This run uses the IHP SG13G2 PDK with a modified .lib file. The gates' delay, capacitance and power values were changed, so the results differ from those of the original IHP SG13G2. The other PDK files (.lef, .gds, wire RC) are unchanged.

==> src/rtl/cl_div_pkg.sv <==
// rtl/cl_div_pkg.sv - shared types and GF(2) long-division step helpers for cl_div_seq
package cl_div_pkg;

    typedef enum logic [1:0] {
        IDLE = 2'd0,
        CALC = 2'd1,
        DONE = 2'd2
    } state_t;

    // Widest operand the step helpers are written for; callers size down with casts.
    localparam int MAX_W = 64;
    typedef logic [MAX_W:0] poly_t;

    function automatic int cnt_w(input int w);
        return $clog2(2 * w + 1);
    endfunction

    function automatic int deg_w(input int w);
        return $clog2(w + 1);
    endfunction

    // Quotient bit produced by shifting the next dividend bit into the partial remainder.
    function automatic logic cl_div_qbit(input poly_t r, input logic b, input int deg);
        poly_t t;
        t = (r << 1) | poly_t'(b);
        return t[deg];
    endfunction

    // Partial remainder after one step; bits at or above deg are always zero on return.
    function automatic poly_t cl_div_step(input poly_t r, input logic b, input poly_t divisor,
                                          input int deg);
        poly_t t;
        t = (r << 1) | poly_t'(b);
        return t[deg] ? (t ^ divisor) : t;
    endfunction

endpackage

==> src/rtl/cl_div_deg_enc.sv <==
// rtl/cl_div_deg_enc.sv - priority encoder: divisor polynomial -> degree and zero flag
module cl_div_deg_enc
    import cl_div_pkg::*;
#(
    parameter int W = 32
) (
    input  logic [W:0]            i_divisor,
    output logic [deg_w(W)-1:0]   o_deg,
    output logic                  o_zero
);
    localparam int DEG_W = deg_w(W);

    always_comb begin
        o_deg = '0;
        for (int i = 0; i <= W; i++) begin
            if (i_divisor[i]) o_deg = DEG_W'(i);
        end
    end

    assign o_zero = ~|i_divisor;

endmodule

==> src/rtl/cl_div_seq.sv <==
// rtl/cl_div_seq.sv - sequential carry-less polynomial divider (start/busy/done)
// CL_DIV_RADIX4_EN selects two quotient bits per cycle; default build is one bit per cycle.
module cl_div_seq
    import cl_div_pkg::*;
#(
    parameter int DATA_WIDTH = 32
) (
    input  logic                      clk,
    input  logic                      rst_n,
    input  logic                      start,
    input  logic [2*DATA_WIDTH-1:0]   dividend,
    input  logic [DATA_WIDTH:0]       divisor,
    output logic                      busy,
    output logic                      done,
    output logic                      div_zero,
    output logic [2*DATA_WIDTH-1:0]   quotient,
    output logic [DATA_WIDTH-1:0]     remainder
);
    localparam int W     = DATA_WIDTH;
    localparam int CNT_W = cnt_w(W);
    localparam int DEG_W = deg_w(W);
`ifdef CL_DIV_RADIX4_EN
    localparam int SPC = 2;
`else
    localparam int SPC = 1;
`endif
    localparam logic [CNT_W-1:0] LAST = CNT_W'(2 * W / SPC - 1);

    state_t             r_state;
    logic [CNT_W-1:0]   r_cnt;
    logic [2*W-1:0]     r_dvd;
    logic [W:0]         r_dvs;
    logic [DEG_W-1:0]   r_deg;
    logic [2*W-1:0]     r_quo;
    logic [W-1:0]       r_rem;
    logic               r_busy;
    logic               r_done;
    logic               r_dz;

    logic [DEG_W-1:0]   w_deg;
    logic               w_zero;
    logic               w_q0;
    logic [W-1:0]       w_r0;
    logic [2*W-1:0]     w_dvd_nxt;
    logic [2*W-1:0]     w_quo_nxt;
    logic [W-1:0]       w_rem_nxt;

    cl_div_deg_enc #(.W(W)) u_deg_enc (
        .i_divisor (divisor),
        .o_deg     (w_deg),
        .o_zero    (w_zero)
    );

    assign w_q0 = cl_div_qbit(poly_t'(r_rem), r_dvd[2*W-1], int'(r_deg));
    assign w_r0 = W'(cl_div_step(poly_t'(r_rem), r_dvd[2*W-1], poly_t'(r_dvs), int'(r_deg)));

`ifdef CL_DIV_RADIX4_EN
    logic           w_q1;
    logic [W-1:0]   w_r1;

    // Second stage consumes the first stage's remainder within the same cycle.
    assign w_q1      = cl_div_qbit(poly_t'(w_r0), r_dvd[2*W-2], int'(r_deg));
    assign w_r1      = W'(cl_div_step(poly_t'(w_r0), r_dvd[2*W-2], poly_t'(r_dvs), int'(r_deg)));
    assign w_dvd_nxt = {r_dvd[2*W-3:0], 2'b00};
    assign w_quo_nxt = {r_quo[2*W-3:0], w_q0, w_q1};
    assign w_rem_nxt = w_r1;
`else
    assign w_dvd_nxt = {r_dvd[2*W-2:0], 1'b0};
    assign w_quo_nxt = {r_quo[2*W-2:0], w_q0};
    assign w_rem_nxt = w_r0;
`endif

    always_ff @(posedge clk) begin
        if (!rst_n) begin
            r_state <= IDLE;
            r_cnt   <= '0;
            r_dvd   <= '0;
            r_dvs   <= '0;
            r_deg   <= '0;
            r_quo   <= '0;
            r_rem   <= '0;
            r_busy  <= 1'b0;
            r_done  <= 1'b0;
            r_dz    <= 1'b0;
        end else begin
            r_done <= 1'b0;
            case (r_state)
                IDLE: begin
                    if (start) begin
                        r_busy <= 1'b1;
                        r_dvd  <= dividend;
                        r_dvs  <= divisor;
                        r_deg  <= w_deg;
                        r_cnt  <= '0;
                        r_quo  <= '0;
                        r_dz   <= w_zero;
                        if (w_zero) begin
                            r_rem   <= dividend[W-1:0];
                            r_done  <= 1'b1;
                            r_state <= DONE;
                        end else begin
                            r_rem   <= '0;
                            r_state <= CALC;
                        end
                    end
                end
                CALC: begin
                    r_dvd <= w_dvd_nxt;
                    r_quo <= w_quo_nxt;
                    r_rem <= w_rem_nxt;
                    r_cnt <= r_cnt + 1'b1;
                    if (r_cnt == LAST) begin
                        r_done  <= 1'b1;
                        r_state <= DONE;
                    end
                end
                DONE: begin
                    r_busy  <= 1'b0;
                    r_state <= IDLE;
                end
                default: r_state <= IDLE;
            endcase
        end
    end

    assign busy      = r_busy;
    assign done      = r_done;
    assign div_zero  = r_dz;
    assign quotient  = r_quo;
    assign remainder = r_rem;

endmodule

==> config.mk <==
export PLATFORM = ihp-sg13g2
export DESIGN_NAME = cl_div_seq
export DESIGN_NICKNAME = d
export VERILOG_FILES = /design/src/rtl/cl_div_pkg.sv /design/src/rtl/cl_div_deg_enc.sv /design/src/rtl/cl_div_seq.sv
export SDC_FILE = /design/constraint.sdc
export NUM_CORES = 1
export LEC_CHECK = 0
export BUFFER_PORTS_ARGS = -buffer_cell sg13g2_buf_2
export CORE_ASPECT_RATIO = 1.2
export CORE_MARGIN = 25
export CORE_UTILIZATION = 52
export DETAILED_ROUTE_END_ITERATION = 7
export LIB_FILES = /design/modified/sg13g2_stdcell_typ_1p20V_25C.lib
export PLACE_DENSITY = 0.79
export SYNTH_ARGS = -nofsm -noshare
export SYNTH_HDL_FRONTEND = slang
export SYNTH_SLANG_ARGS = --single-unit
export TNS_END_PERCENT = 1
==> constraint.sdc <==
create_clock -name clk -period 1.65 [get_ports clk]
set_clock_uncertainty 0.1 [all_clocks]
set_input_delay 0.165 -clock clk [delete_from_list [all_inputs] [get_ports clk]]
set_output_delay 0.165 -clock clk [all_outputs]
set_load 0.02 [all_outputs]
==> ihp-sg13g2_excerpts/config.mk <==
# From ihp-sg13g2/config.mk (excerpt)
# A value set with ?= is a default, which the design's own settings replace.
export DONT_USE_CELLS += \
sg13g2_lgcp_1 \
sg13g2_sighold \
sg13g2_slgcp_1 \
sg13g2_dfrbp_2
export CORE_MARGIN ?= 17.5
export PLACE_DENSITY ?= 0.65
export MIN_ROUTING_LAYER    ?= Metal2
export MAX_ROUTING_LAYER    ?= Metal5
==> ihp-sg13g2_excerpts/tech.lef <==
# From ihp-sg13g2/lef/sg13g2_tech.lef (excerpt)
LAYER Metal2
  TYPE ROUTING ;
  DIRECTION VERTICAL ;
  PITCH 0.48 ;
  WIDTH 0.20 ;
END Metal2
LAYER Metal3
  TYPE ROUTING ;
  DIRECTION HORIZONTAL ;
  PITCH 0.42 ;
  WIDTH 0.20 ;
END Metal3
LAYER Metal4
  TYPE ROUTING ;
  DIRECTION VERTICAL ;
  PITCH 0.48 ;
  WIDTH 0.20 ;
END Metal4
LAYER Metal5
  TYPE ROUTING ;
  DIRECTION HORIZONTAL ;
  PITCH 0.42 ;
  WIDTH 0.20 ;
END Metal5
# From ihp-sg13g2/lef/sg13g2_stdcell.lef (excerpt)
SITE CoreSite
  CLASS CORE ;
  SIZE 0.48 BY 3.78 ;
END CoreSite
==> ihp-sg13g2_excerpts/setRC.tcl <==
# From ihp-sg13g2/setRC.tcl (excerpt)
# kohm/um and pF/um, for estimates until the routed wires are extracted.
set_layer_rc -layer Metal2 -resistance 2.53519E-03 -capacitance 1.69121E-04
set_layer_rc -layer Metal3 -resistance 1.54329E-03 -capacitance 1.82832E-04
set_layer_rc -layer Metal4 -resistance 6.31424E-04 -capacitance 1.66454E-04
set_layer_rc -layer Metal5 -resistance 6.84051E-04 -capacitance 8.57431E-05
set_wire_rc -signal -resistance 2.07259E-03 -capacitance 1.73072E-04
set_wire_rc -clock -resistance 2.48603E-03 -capacitance 1.44812E-04
==> ihp-sg13g2_excerpts/modified/cells.lib <==
/* modified .lib (not the original values) */
/* Excerpt of the modified library that the flow read. It holds, for a selection of cell families,
   the type with the most instances after synthesis of run 1. It also covers part of the worst setup
   path after synthesis of run 1. Some of that path's arcs have their delay table, with only the
   index points near the path's slews and loads. Of an arc's conditions, only those that set its
   delay on the path are kept. The other tables are samples, cut to their first index points.
   Everything else is left out. */
/* /design/modified/sg13g2_stdcell_typ_1p20V_25C.lib (modified) */
library (sg13g2_stdcell_typ_1p20V_25C) {
  delay_model : table_lookup;
  capacitive_load_unit (1,pf);
  leakage_power_unit : "1pW";
  time_unit : "1ns";
  voltage_unit : "1V";
  nom_voltage : 1.2;
  power_lut_template (POWER_7x7ds1) {
    variable_1 : input_transition_time;
    variable_2 : total_output_net_capacitance;
  }
  lu_table_template (TIMING_DELAY_7x7ds1) {
    variable_1 : input_net_transition;
    variable_2 : total_output_net_capacitance;
  }
  power_lut_template (passive_POWER_7x1ds1) {
    variable_1 : input_transition_time;
  }
  cell (sg13g2_a21oi_1) {
    area : 9.072;
    cell_leakage_power : 65.2519;
    pin (Y) {
      direction : "output";
      function : "!((A1*A2)+B1)";
      internal_power () {
        related_pin : "B1";
        rise_power (POWER_7x7ds1) {
          index_1 ("0.0186, 0.0966, 0.174");
          index_2 ("0.001, 0.0234, 0.039");
          values ( \
            "0.00262369, 0.00314717, 0.00309888", \
            "0.00255414, 0.00285601, 0.0029122", \
            "0.00273431, 0.00276645, 0.00283607" \
          );
        }
      }
    }
    pin (A1) {
      direction : "input";
      capacitance : 0.00265225;
    }
    pin (A2) {
      direction : "input";
      capacitance : 0.00268355;
    }
    pin (B1) {
      direction : "input";
      capacitance : 0.0025329;
    }
  }
  cell (sg13g2_a221oi_1) {
    area : 14.5152;
    pin (Y) {
      direction : "output";
      function : "!((A1*A2)+(B1*B2)+C1)";
      timing () {
        related_pin : "C1";
        timing_sense : negative_unate;
        timing_type : combinational;
        when : "(!A1 * !A2 * B1 * !B2)";
        cell_fall (TIMING_DELAY_7x7ds1) {
          index_1 ("0.0186, 0.0966");
          index_2 ("0.001, 0.0234");
          values ( \
            "0.0284377, 0.0866248", \
            "0.0567782, 0.139263" \
          );
        }
      }
    }
    pin (A1) {
      direction : "input";
      capacitance : 0.00261056;
    }
    pin (A2) {
      direction : "input";
      capacitance : 0.00264217;
    }
    pin (B1) {
      direction : "input";
      capacitance : 0.00257359;
    }
    pin (B2) {
      direction : "input";
      capacitance : 0.00265812;
    }
    pin (C1) {
      direction : "input";
      capacitance : 0.00251319;
    }
  }
  cell (sg13g2_and3_1) {
    area : 12.7008;
    cell_leakage_power : 83.5973;
    pin (X) {
      direction : "output";
      function : "(A*B*C)";
      timing () {
        related_pin : "C";
        timing_sense : positive_unate;
        timing_type : combinational;
        cell_rise (TIMING_DELAY_7x7ds1) {
          index_1 ("0.0186, 0.0966, 0.174");
          index_2 ("0.001, 0.0234");
          values ( \
            "0.116352, 0.201506", \
            "0.14916, 0.235052", \
            "0.17264, 0.26018" \
          );
        }
      }
    }
    pin (A) {
      direction : "input";
      capacitance : 0.00240893;
    }
    pin (B) {
      direction : "input";
      capacitance : 0.00238869;
    }
    pin (C) {
      direction : "input";
      capacitance : 0.00239636;
    }
  }
  cell (sg13g2_buf_1) {
    area : 7.2576;
    cell_leakage_power : 132.38;
    pin (X) {
      direction : "output";
      function : "A";
    }
    pin (A) {
      direction : "input";
      capacitance : 0.0027387;
    }
  }
  cell (sg13g2_buf_16) {
    area : 45.36;
    pin (X) {
      direction : "output";
      function : "A";
      timing () {
        related_pin : "A";
        timing_sense : positive_unate;
        timing_type : combinational;
        cell_rise (TIMING_DELAY_7x7ds1) {
          index_1 ("0.0186, 0.0966");
          index_2 ("0.001, 0.3744, 0.624");
          values ( \
            "0.0632456, 0.146834, 0.196623", \
            "0.105779, 0.190717, 0.240401" \
          );
        }
      }
    }
    pin (A) {
      direction : "input";
      capacitance : 0.0206304;
    }
  }
  cell (sg13g2_buf_8) {
    area : 23.5872;
    pin (X) {
      direction : "output";
      function : "A";
      timing () {
        related_pin : "A";
        timing_sense : positive_unate;
        timing_type : combinational;
        cell_rise (TIMING_DELAY_7x7ds1) {
          index_1 ("0.0966, 0.174, 0.3294");
          index_2 ("0.001, 0.1872, 0.312");
          values ( \
            "0.105857, 0.189495, 0.238897", \
            "0.133652, 0.219509, 0.268804", \
            "0.173844, 0.264744, 0.313641" \
          );
        }
      }
    }
    pin (A) {
      direction : "input";
      capacitance : 0.0103646;
    }
  }
  cell (sg13g2_dfrbpq_1) {
    area : 48.9888;
    cell_leakage_power : 561.568;
    pin (Q) {
      direction : "output";
      function : "IQ";
      timing () {
        related_pin : "CLK";
        timing_sense : non_unate;
        timing_type : rising_edge;
        cell_rise (TIMING_DELAY_7x7ds1) {
          index_1 ("0.0186, 0.0966");
          index_2 ("0.001, 0.0234, 0.039");
          values ( \
            "0.143807, 0.203832, 0.243682", \
            "0.178372, 0.238926, 0.278883" \
          );
        }
      }
    }
    pin (CLK) {
      direction : "input";
      capacitance : 0.00268659;
      internal_power () {
        rise_power (passive_POWER_7x1ds1) {
          index_1 ("0.0186, 0.0966");
          values ( \
            "0.0124829, 0.0120464" \
          );
        }
      }
    }
    pin (D) {
      direction : "input";
      capacitance : 0.00137703;
    }
    pin (RESET_B) {
      direction : "input";
      capacitance : 0.00493406;
    }
    ff (IQ,IQN) {
      clear : "RESET_B'";
      clocked_on : "CLK";
      next_state : "D";
    }
  }
  cell (sg13g2_inv_1) {
    area : 5.4432;
    cell_leakage_power : 38.432;
    pin (Y) {
      direction : "output";
      function : "!(A)";
      timing () {
        related_pin : "A";
        timing_sense : negative_unate;
        timing_type : combinational;
        cell_rise (TIMING_DELAY_7x7ds1) {
          index_1 ("0.0186, 0.0966");
          index_2 ("0.001, 0.0234");
          values ( \
            "0.0246776, 0.101876", \
            "0.0478001, 0.152855" \
          );
        }
      }
    }
    pin (A) {
      direction : "input";
      capacitance : 0.00341227;
    }
  }
  cell (sg13g2_mux4_1) {
    area : 38.1024;
    cell_leakage_power : 488.224;
    pin (X) {
      direction : "output";
      function : "(A0*(!S0*!S1))+(A1*(S0*!S1))+(A2*(!S0*S1))+(A3*(S0*S1))";
      timing () {
        related_pin : "A0";
        timing_sense : positive_unate;
        timing_type : combinational;
        cell_rise (TIMING_DELAY_7x7ds1) {
          index_1 ("0.0186, 0.0966");
          index_2 ("0.001, 0.0234");
          values ( \
            "0.156742, 0.247579", \
            "0.194308, 0.2853" \
          );
        }
      }
    }
    pin (A0) {
      direction : "input";
      capacitance : 0.00253198;
    }
    pin (A1) {
      direction : "input";
      capacitance : 0.00251136;
    }
    pin (A2) {
      direction : "input";
      capacitance : 0.00253076;
    }
    pin (A3) {
      direction : "input";
      capacitance : 0.00258696;
    }
    pin (S0) {
      direction : "input";
      capacitance : 0.00750639;
    }
    pin (S1) {
      direction : "input";
      capacitance : 0.00456643;
    }
  }
  cell (sg13g2_nand2_1) {
    area : 7.2576;
    cell_leakage_power : 48.7474;
    pin (Y) {
      direction : "output";
      function : "!(A*B)";
    }
    pin (A) {
      direction : "input";
      capacitance : 0.00314566;
    }
    pin (B) {
      direction : "input";
      capacitance : 0.00324615;
    }
  }
  cell (sg13g2_nand4_1) {
    area : 10.8864;
    pin (Y) {
      direction : "output";
      function : "!(A*B*C*D)";
      timing () {
        related_pin : "D";
        timing_sense : negative_unate;
        timing_type : combinational;
        cell_fall (TIMING_DELAY_7x7ds1) {
          index_1 ("0.0966, 0.174, 0.3294, 0.6408");
          index_2 ("0.001, 0.0234");
          values ( \
            "0.131641, 0.350882", \
            "0.153065, 0.379258", \
            "0.184513, 0.428358", \
            "0.227037, 0.511076" \
          );
        }
      }
    }
    pin (A) {
      direction : "input";
      capacitance : 0.00312942;
    }
    pin (B) {
      direction : "input";
      capacitance : 0.00328127;
    }
    pin (C) {
      direction : "input";
      capacitance : 0.00330169;
    }
    pin (D) {
      direction : "input";
      capacitance : 0.00326928;
    }
  }
  cell (sg13g2_nor2_1) {
    area : 7.2576;
    cell_leakage_power : 53.071;
    pin (Y) {
      direction : "output";
      function : "!(A+B)";
    }
    pin (A) {
      direction : "input";
      capacitance : 0.00258458;
    }
    pin (B) {
      direction : "input";
      capacitance : 0.0024812;
    }
  }
  cell (sg13g2_nor4_2) {
    area : 21.7728;
    pin (Y) {
      direction : "output";
      function : "!(A+B+C+D)";
      timing () {
        related_pin : "A";
        timing_sense : negative_unate;
        timing_type : combinational;
        cell_rise (TIMING_DELAY_7x7ds1) {
          index_1 ("0.0186, 0.0966");
          index_2 ("0.001, 0.0468");
          values ( \
            "0.139005, 0.482643", \
            "0.170825, 0.51515" \
          );
        }
      }
      timing () {
        related_pin : "B";
        timing_sense : negative_unate;
        timing_type : combinational;
        cell_rise (TIMING_DELAY_7x7ds1) {
          index_1 ("0.0966, 0.174");
          index_2 ("0.001, 0.0468");
          values ( \
            "0.164715, 0.509885", \
            "0.185355, 0.536428" \
          );
        }
      }
    }
    pin (A) {
      direction : "input";
      capacitance : 0.00489505;
    }
    pin (B) {
      direction : "input";
      capacitance : 0.00485959;
    }
    pin (C) {
      direction : "input";
      capacitance : 0.00482125;
    }
    pin (D) {
      direction : "input";
      capacitance : 0.00470387;
    }
  }
  cell (sg13g2_o21ai_1) {
    area : 9.072;
    cell_leakage_power : 72.1848;
    pin (Y) {
      direction : "output";
      function : "!((A1+A2)*B1)";
      timing () {
        related_pin : "A1";
        timing_sense : negative_unate;
        timing_type : combinational;
        cell_rise (TIMING_DELAY_7x7ds1) {
          index_1 ("0.0186, 0.0966");
          index_2 ("0.001, 0.0234, 0.039");
          values ( \
            "0.0835519, 0.279534, 0.41373", \
            "0.119185, 0.32004, 0.45459" \
          );
        }
      }
      internal_power () {
        related_pin : "B1";
        rise_power (POWER_7x7ds1) {
          index_1 ("0.0186, 0.0966, 0.174");
          index_2 ("0.001, 0.0234");
          values ( \
            "0.00170888, 0.00222709", \
            "0.00155412, 0.00198893", \
            "0.00170374, 0.00184296" \
          );
        }
      }
    }
    pin (A1) {
      direction : "input";
      capacitance : 0.0028321;
    }
    pin (A2) {
      direction : "input";
      capacitance : 0.0028061;
    }
    pin (B1) {
      direction : "input";
      capacitance : 0.00269609;
    }
  }
  cell (sg13g2_or2_1) {
    area : 9.072;
    cell_leakage_power : 142.47;
    pin (X) {
      direction : "output";
      function : "(A+B)";
      timing () {
        related_pin : "A";
        timing_sense : positive_unate;
        timing_type : combinational;
        cell_rise (TIMING_DELAY_7x7ds1) {
          index_1 ("0.0186, 0.0966, 0.174");
          index_2 ("0.001, 0.0234");
          values ( \
            "0.0665127, 0.144362", \
            "0.110366, 0.188833", \
            "0.138646, 0.21814" \
          );
        }
      }
    }
    pin (A) {
      direction : "input";
      capacitance : 0.00214781;
    }
    pin (B) {
      direction : "input";
      capacitance : 0.00199849;
    }
  }
  cell (sg13g2_tiehi) {
    area : 7.2576;
    cell_leakage_power : 53.4208;
    pin (L_HI) {
      direction : "output";
      function : "1";
    }
  }
  cell (sg13g2_xor2_1) {
    area : 14.5152;
    cell_leakage_power : 125.676;
    pin (X) {
      direction : "output";
      function : "(A^B)";
      timing () {
        related_pin : "A";
        timing_sense : non_unate;
        timing_type : combinational;
        cell_rise (TIMING_DELAY_7x7ds1) {
          index_1 ("0.0186, 0.0966");
          index_2 ("0.001, 0.0234, 0.039");
          values ( \
            "0.0775186, 0.25168, 0.370964", \
            "0.115288, 0.295372, 0.415044" \
          );
        }
      }
    }
    pin (A) {
      direction : "input";
      capacitance : 0.00660706;
    }
    pin (B) {
      direction : "input";
      capacitance : 0.00590595;
    }
  }
}
The following results are with the modified .lib, not the original.
## Cells and area after synthesis of run 1, for the excerpt's cell types

Instances and area:

| library cell | number | total area (sq um) |
|---|---|---|
| dfrbpq_1 | 210 | 10,287.6 |
| a21oi_1 | 204 | 1,850.7 |
| o21ai_1 | 143 | 1,297.3 |
| nand2_1 | 137 | 994.3 |
| nor2_1 | 122 | 885.4 |
| buf_1 | 74 | 537.1 |
| and3_1 | 30 | 381.0 |
| nor4_2 | 29 | 631.4 |
| buf_8 | 27 | 636.9 |
| inv_1 | 19 | 103.4 |
| or2_1 | 8 | 72.6 |
| mux4_1 | 6 | 228.6 |
| a221oi_1 | 5 | 72.6 |
| buf_16 | 3 | 136.1 |
| xor2_1 | 3 | 43.5 |
| nand4_1 | 3 | 32.7 |
| tiehi | 1 | 7.3 |
| other types (19) | 255 | 2,611.8 |
| all cells | 1,279 | 20,810.2 |

## Cell delays on the worst setup path before layout of run 1

OpenSTA, ideal clock, no wires.

| start of the path | value |
|---|---|
| path type | in2reg |
| input arrival | 0.1650 ns |

Arc by arc:

| library cell | timing arc | transitions | input transition (ns) | load capacitance (pF) | cell delay (ns) |
|---|---|---|---|---|---|
| nor4_2 | A -> Y | fall -> rise | 0.0000 | 0.0100 | 0.1988 |
| nand4_1 | D -> Y | rise -> fall | 0.1804 | 0.0077 | 0.2223 |
| nor3_2 | A -> Y | fall -> rise | 0.1715 | 0.0105 | 0.1922 |
| buf_8 | A -> X | rise -> rise | 0.1425 | 0.0791 | 0.1580 |
| buf_16 | A -> X | rise -> rise | 0.0637 | 0.0310 | 0.0946 |
| and3_1 | C -> X | rise -> rise | 0.0269 | 0.0026 | 0.1258 |
| a221oi_1 | C1 -> Y | rise -> fall | 0.0355 | 0.0049 | 0.0456 |
| nor4_2 | B -> Y | fall -> rise | 0.1092 | 0.0014 | 0.1708 |

| at the end point | value |
|---|---|
| data arrival time | 1.3732 ns |
| required time | 1.4198 ns |
| path slack | 0.0467 ns |

The following results are with the modified .lib, not the original.
==> metrics.yaml, run 1 <==
ys_seq_elements: 210
tap_cells: 0
syn_area_mm2: 0.02081
max-slew-margin-rel_pct: 84.91
maxCapViolCount: 0
cp_common_cell: "nor4_2"
synth_top_cell_area_share_pct: 49.44
comb_power_share_pct: 11.3
layout.nets: 2059
vias: 12000
cts_buffers: 32
die_h_um: 269.2
regToRegEndpoint: "remainder[2]"
cts_buffer_depth: 3
wl_um: 56730
port_buffers: 198
period_needed_ns: 1.777
hold_viol: 0
pin_count: 199
rows: 57
cts_tree: "built"
power_uw: 14810
cp_cell_sequence: "mux4_1, and2_1, nor4_2, a22oi_1, buf_2, buf_8, a21oi_1, nor4_2"
start_util_pct: 53.10
swShare_pct: 17.49
pre_cts_ws_ns: -0.3871
fin_util_pct: 71.87
worstHoldPathType: "in -> reg"
dpl_cell_area_mm2: 0.02523
whs_path_depth: 4
critPathKind: "reg -> reg"
clock_latency_ns: 0.37
grt_pass1_vias: 11780
post-synth-top-count-cell: "dfrbpq_1"
violations: "setup timing"
cts.sinks: 210
dr_wl_metal4_um: 4696
hold_path_end: "r_dvs[31]"
ys_top_cells_by_count: "210 x dfrbpq_1, 204 x a21oi_1, 143 x o21ai_1"
tightest_slew_ns: 0.3785
ys_types: 36
yosys_most_used_dff: "dfrbpq_1"
setup-violations-final: 32
dieWidth_um: 232.6
diodes: 0
cts_root_buf: "buf_8"
crit_fanout: 4
min_from: "divisor[31]"
r2r_start: "r_deg[0]"
drt-metal2-wl_um: 28740
final_area_mm2: 0.02817
cts.clk_slew.worst_paths_ns: 0.03
cp_top_family: "simple AND/OR/NAND/NOR gates"
grt_max_degree: 9
finalSetupTns_ns: -2.761
core-area_mm2: 0.03920
hpwlAfterDp_um: 42510
cp-start-kind: "flip-flop"
power_leakage_uw: 0.8575
drive_above_1_share_pct: 19.55
ys_warn_count: 1
synthCells: 1279
synth.area.top_cells: "dfrbpq_1 49%, a21oi_1 8.9%, o21ai_1 6.2%"
wl_per_cell_um: 28.96
rsz0062_at_grt: "yes"
p_per_area_mw_per_mm2: 525.9
seq_area_frac_synth_pct: 49.44
drv_fanout: 0
gr-total-overflow: 0
viasPerCell: 6.125
antenna_left: 0
finalMaxSlewViolations: 0
ir_drop_mv: 13.61
timing.reg2reg.setup_slack_ns: -0.13
p_sw_uw: 2591
end_kind: "flip-flop"
critical_path_buf_inv_count: 2
avgSynthCellArea_um2: 16.27
required_ns: 1.81
wl_metal3_um: 23280
drt-pass1-iter-count: 5
rr_worst_depth: 8
grt_use_total_pct: 11.59
syn2layout_area_growth_pct: 35.36
clock_power_share_pct: 33.0
gp_congestion: 0.5765
drt_iter0_drc: 858
worstPathArrival_ns: 1.93
fin_ws_ns: -0.1273
internal_power_uw: 12220
min_period_over_period_pct: 107.7
drcViolationCount: 0
cp_slowest_cell: "mux4_1"
fmax_ghz: 0.5627
htreeDepth: 2
grt_pass1_wl_um: 84750
cpPeakStageDelay_ns: 0.26
antenna_found_initial: 0
p_seq_share_pct: 55.7
die_area_mm2: 0.06261
synth_top_cell_by_area: "dfrbpq_1"
outcome: "complete, but fails checks"
logic make-up after synthesis:
logic type,after synthesis,share of synthesized area (%)
compound gates,431,19.65
simple gates,483,21.47
xor+xnor,4,0.2790
flops,210,49.44
buf+inv,140,7.690
other cells,1,0.03488
mux,10,1.447
worst max-delay path by stage:
stage / depth (start not counted) / slack [ns] / from / to
2_1_floorplan: 8 / 0.05 / divisor[16] / remainder[0]
3_3_place_gp: 9 / -0.33 / divisor[24] / remainder[20]
3_5_place_dp: 9 / -0.39 / divisor[24] / remainder[25]
4_1_cts: 9 / -0.04 / r_deg[1] / remainder[5]
5_1_grt: 8 / -0.21 / r_deg[1] / remainder[16]
6_report: 8 / -0.13 / r_deg[0] / remainder[2]
per-layer routing:
| layer | share of wire, % | GRT usage, % | vias to the layer above |
|---|---|---|---|
| Metal1 | - | - | 5898 |
| Metal2 | 51 | 29.66 | 5513 |
| Metal3 | 41 | 16.69 | 584 |
| Metal4 | 8.3 | 1.551 | 4 |
| Metal5 | 0.014 | 0 | - |
timing repair:
| item | CTS | global route |
|---|---|---|
| setup buffers | 4 | 1 |
| endpoints found under the setup margin | 35 | 82 |
| cloned | 0 | 0 |
| pin swaps | 19 | 10 |
| endpoints found under the hold margin | 78 | 0 |
| hold buffers | 76 | 0 |
| gates resized for setup | 30 | 20 |
layout by cell type (no fill, tap or decap), types with 3 or more instances in the layout:
cell	count
nand2_1	136
nand3_1	68
buf_1	195
buf_16	28
dfrbpq_2	4
a21oi_2	11
mux2_1	4
mux4_1	6
a21o_1	5
buf_2	245
dlygate4sd3_1	76
or3_1	3
nor2_1	121
nor3_1	38
or2_1	8
and3_1	29
a22oi_1	73
and2_1	8
nand4_1	3
a221oi_1	5
nor2b_1	9
o21ai_1	143
a21oi_1	193
buf_8	36
nor3_2	5
nand2b_1	3
dfrbpq_1	206
nor4_1	6
xor2_1	3
tiehi	210
nor4_2	35
buf_4	11
inv_1	19
power groups by stage:
stage,Combinational (uW),Sequential [uW],Clock (uW)
after detailed placement,1430,8320,0
after global placement,1400,8310,0
after floorplan,861,8310,0
final,1680,8250,4890
after global routing,1810,8260,5080
after CTS,1610,8240,4890
tightest hold or removal path: cells and delay by family:
kind | cells | cell delay [ns]
buffers and inverters | 2 | 0.19
AOI/OAI and AO/OA | 1 | 0.06
and+or+nand+nor | 1 | 0.05
stage by stage:
| step | hold WS [ns] | std cells |
|---|---|---|
| after detailed placement | 0.1803 | 1844 |
| final | 0.02448 | 1959 |
| after floorplan | 0.1591 | 1488 |
| after global routing | 0.003135 | 1959 |
| after global placement | 0.1704 | 1843 |
| after CTS | 0.003040 | 1958 |
final cells by class:
type,count,area (um2)
Multi-Input combinational cell,928,9081
Sequential cell,210,10290
Timing Repair Buffer,558,5770
Tie cell,210,1524
Fill cell,1745,11020
Clock buffer,33,1388
Clock inverter,1,10.89
Inverter,19,103.4
flip-flops by register name, summed over array words and instances, names as in the netlist:
register / count
r_cnt: 7
r_dvd: 64
r_dvs: 32
quotient: 64
r_deg: 6
busy: 1
div_zero: 1
done: 1
r_state: 2
remainder: 32
Power figures use the tool's default switching activity.
==> inputs of run 2 (changes only) <==
- BUFFER_PORTS_ARGS: -buffer_cell sg13g2_buf_2 -> unset
- CELL_PAD_IN_SITES_DETAIL_PLACEMENT: unset -> 1
- CELL_PAD_IN_SITES_GLOBAL_PLACEMENT: unset -> 2
- CORE_UTILIZATION: 52 -> 37
- DONT_BUFFER_PORTS: unset -> 1
- PLACE_DENSITY: 0.79 -> unset
- PLACE_DENSITY_LB_ADDON: unset -> 0.1
- RECOVER_POWER: unset -> 25
The following results are with the modified .lib, not the original.
==> run 2 against run 1 <==
Via count decreased by 9.9%. Critical path depth is 1 higher. Cell count is 10% lower. The flow finishes with violations (fanout limit, setup timing). Clock power is essentially flat. Global-route usage fell by 2.4 points.
==> metrics.yaml, run 2 (same netlist as run 1, synthesis figures left out) <==
fmax_ghz: 0.5857
tap_cells: 0
grtUsagemetal2_pct: 23.91
power_leakage_uw: 1.690
grt_max_degree: 69
rsz0062_at_grt: "yes"
die_h_um: 309.8
hold_viol: 0
p_per_area_mw_per_mm2: 552.6
grt_use_total_pct: 9.222
cts_buffer_depth: 3
vias: 10810
pin_count: 199
maxCapViolCount: 0
worstHoldPathType: "in -> reg"
rows: 68
ir_drop_mv: 9.770
antenna_found_initial: 0
grt_util_metal4_pct: 0.03587
drt_iter0_drc: 608
antenna_left: 0
port_buffers: 0
crit_fanout: 6
hpwlAfterDp_um: 45890
cts_buffers: 32
wl_per_cell_um: 34.08
htreeDepth: 2
period_needed_ns: 1.707
wl_um: 59990
worstPathArrival_ns: 1.86
finalMaxSlewViolations: 0
dpl_cell_area_mm2: 0.02315
top_usage_layer: "Metal2"
rr_worst_depth: 9
die_area_mm2: 0.08257
grt_util_metal3_pct: 13.96
layout.cells.most_common: "tiehi"
end_kind: "flip-flop"
dieWidth_um: 266.5
fillers: 3736
cts.clk_slew.worst_paths_ns: 0.03
drv_fanout: 3
start_util_pct: 37.49
drive_above_1_share_pct: 11.59
layout_common_cells: "210 x tiehi, 206 x dfrbpq_1, 184 x a21oi_1"
cts_root_buf: "buf_8"
required_ns: 1.80
gr-total-overflow: 0
final_area_mm2: 0.02679
grt_pass1_wl_um: 88440
regToRegEndpoint: "remainder[25]"
cts_tree: "built"
fin_ws_ns: -0.05731
drcViolationCount: 0
setup-violations-final: 30
whs_path_depth: 3
worst_hold_slack_ns: 0.03120
drt-pass1-iter-count: 4
grt_pass1_vias: 11450
viasPerCell: 6.141
timing.reg2reg.setup_slack_ns: -0.06
gp_congestion: 0.5333
min_period_over_period_pct: 103.5
cp-start-kind: "flip-flop"
clock_latency_ns: 0.39
critPathKind: "reg -> reg"
outcome: "complete, but fails checks"
min_from: "divisor[13]"
violations: "fanout limit, setup timing"
core-area_mm2: 0.05552
r2r_start: "r_deg[0]"
tightest_slew_ns: 0.5611
syn2layout_area_growth_pct: 28.70
layout.nets: 1860
hold_path_end: "r_deg[0]"
diodes: 0
cts.sinks: 210
max-slew-margin-rel_pct: 77.62
[run 2: through the flow]
| step | utilization, % | TNS [ns] | instances | total power, uW | setup slack, ns |
|---|---|---|---|---|---|
| 6_report | 48.25 | -0.8990 | 1760 | 14800 | -0.05731 |
| 5_1_grt | 48.25 | -5.563 | 1760 | 15230 | -0.1551 |
| 4_1_cts | 47.79 | -0.3282 | 1754 | 14800 | -0.03157 |
| 3_5_place_dp | 41.70 | -7.699 | 1613 | 9600 | -0.3116 |
| 3_3_place_gp | 41.69 | -6.335 | 1612 | 9590 | -0.2705 |
| 2_1_floorplan | - | 0 | 1488 | 9169 | 0.04666 |
[run 2: worst max path at each step]
stage / endpoint / cells after the start / slack [ns] / from
2_1_floorplan: remainder[0] / 8 / 0.05 / divisor[16]
3_3_place_gp: remainder[14] / 8 / -0.27 / divisor[24]
3_5_place_dp: remainder[14] / 8 / -0.31 / divisor[24]
4_1_cts: remainder[24] / 9 / -0.03 / r_deg[1]
5_1_grt: remainder[25] / 9 / -0.16 / r_deg[0]
6_report: remainder[25] / 9 / -0.06 / r_deg[0]
[run 2: per-layer routing]
metal   routed length (um)  share of wire [%]
Metal2               33270                 55
Metal3               25580                 43
Metal4                1129                1.9
Metal5                  14              0.023
[run 2: layout make-up]
class | count | area [um2] | share of cell area (%)
inverter | 19 | 105.2 | 0.3929
multi-input combinational | 928 | 9119 | 34.04
sequential | 210 | 10290 | 38.43
timing repair buffer | 359 | 4344 | 16.22
tie | 210 | 1524 | 5.690
clock buffer | 33 | 1388 | 5.182
clock inverter | 1 | 10.89 | 0.04064
[run 2: repair_timing]
action                     4_1_cts  5_1_grt
setup buffers                    7        0
hold buffers                   100        6
setup endpoints to repair       34      122
hold endpoints to repair       137       15
pin swaps                       28        8
resized for setup               47       27
[run 2: critical path, cell delays in order (launching register included)]
cell and delay, ns:
dfrbpq_2 0.20, buf_8 0.10, nor4_2 0.17, nor2b_2 0.21, nor3_2 0.07, a22oi_1 0.14, buf_4 0.21, buf_8 0.12
a21oi_2 0.06, nor4_2 0.19
[run 2: where the power goes]
part	switching, uW	total (uW)	internal, uW
Combinational	846	1640	799
Sequential	116	8230	8120
Clock	1630	4920	3290
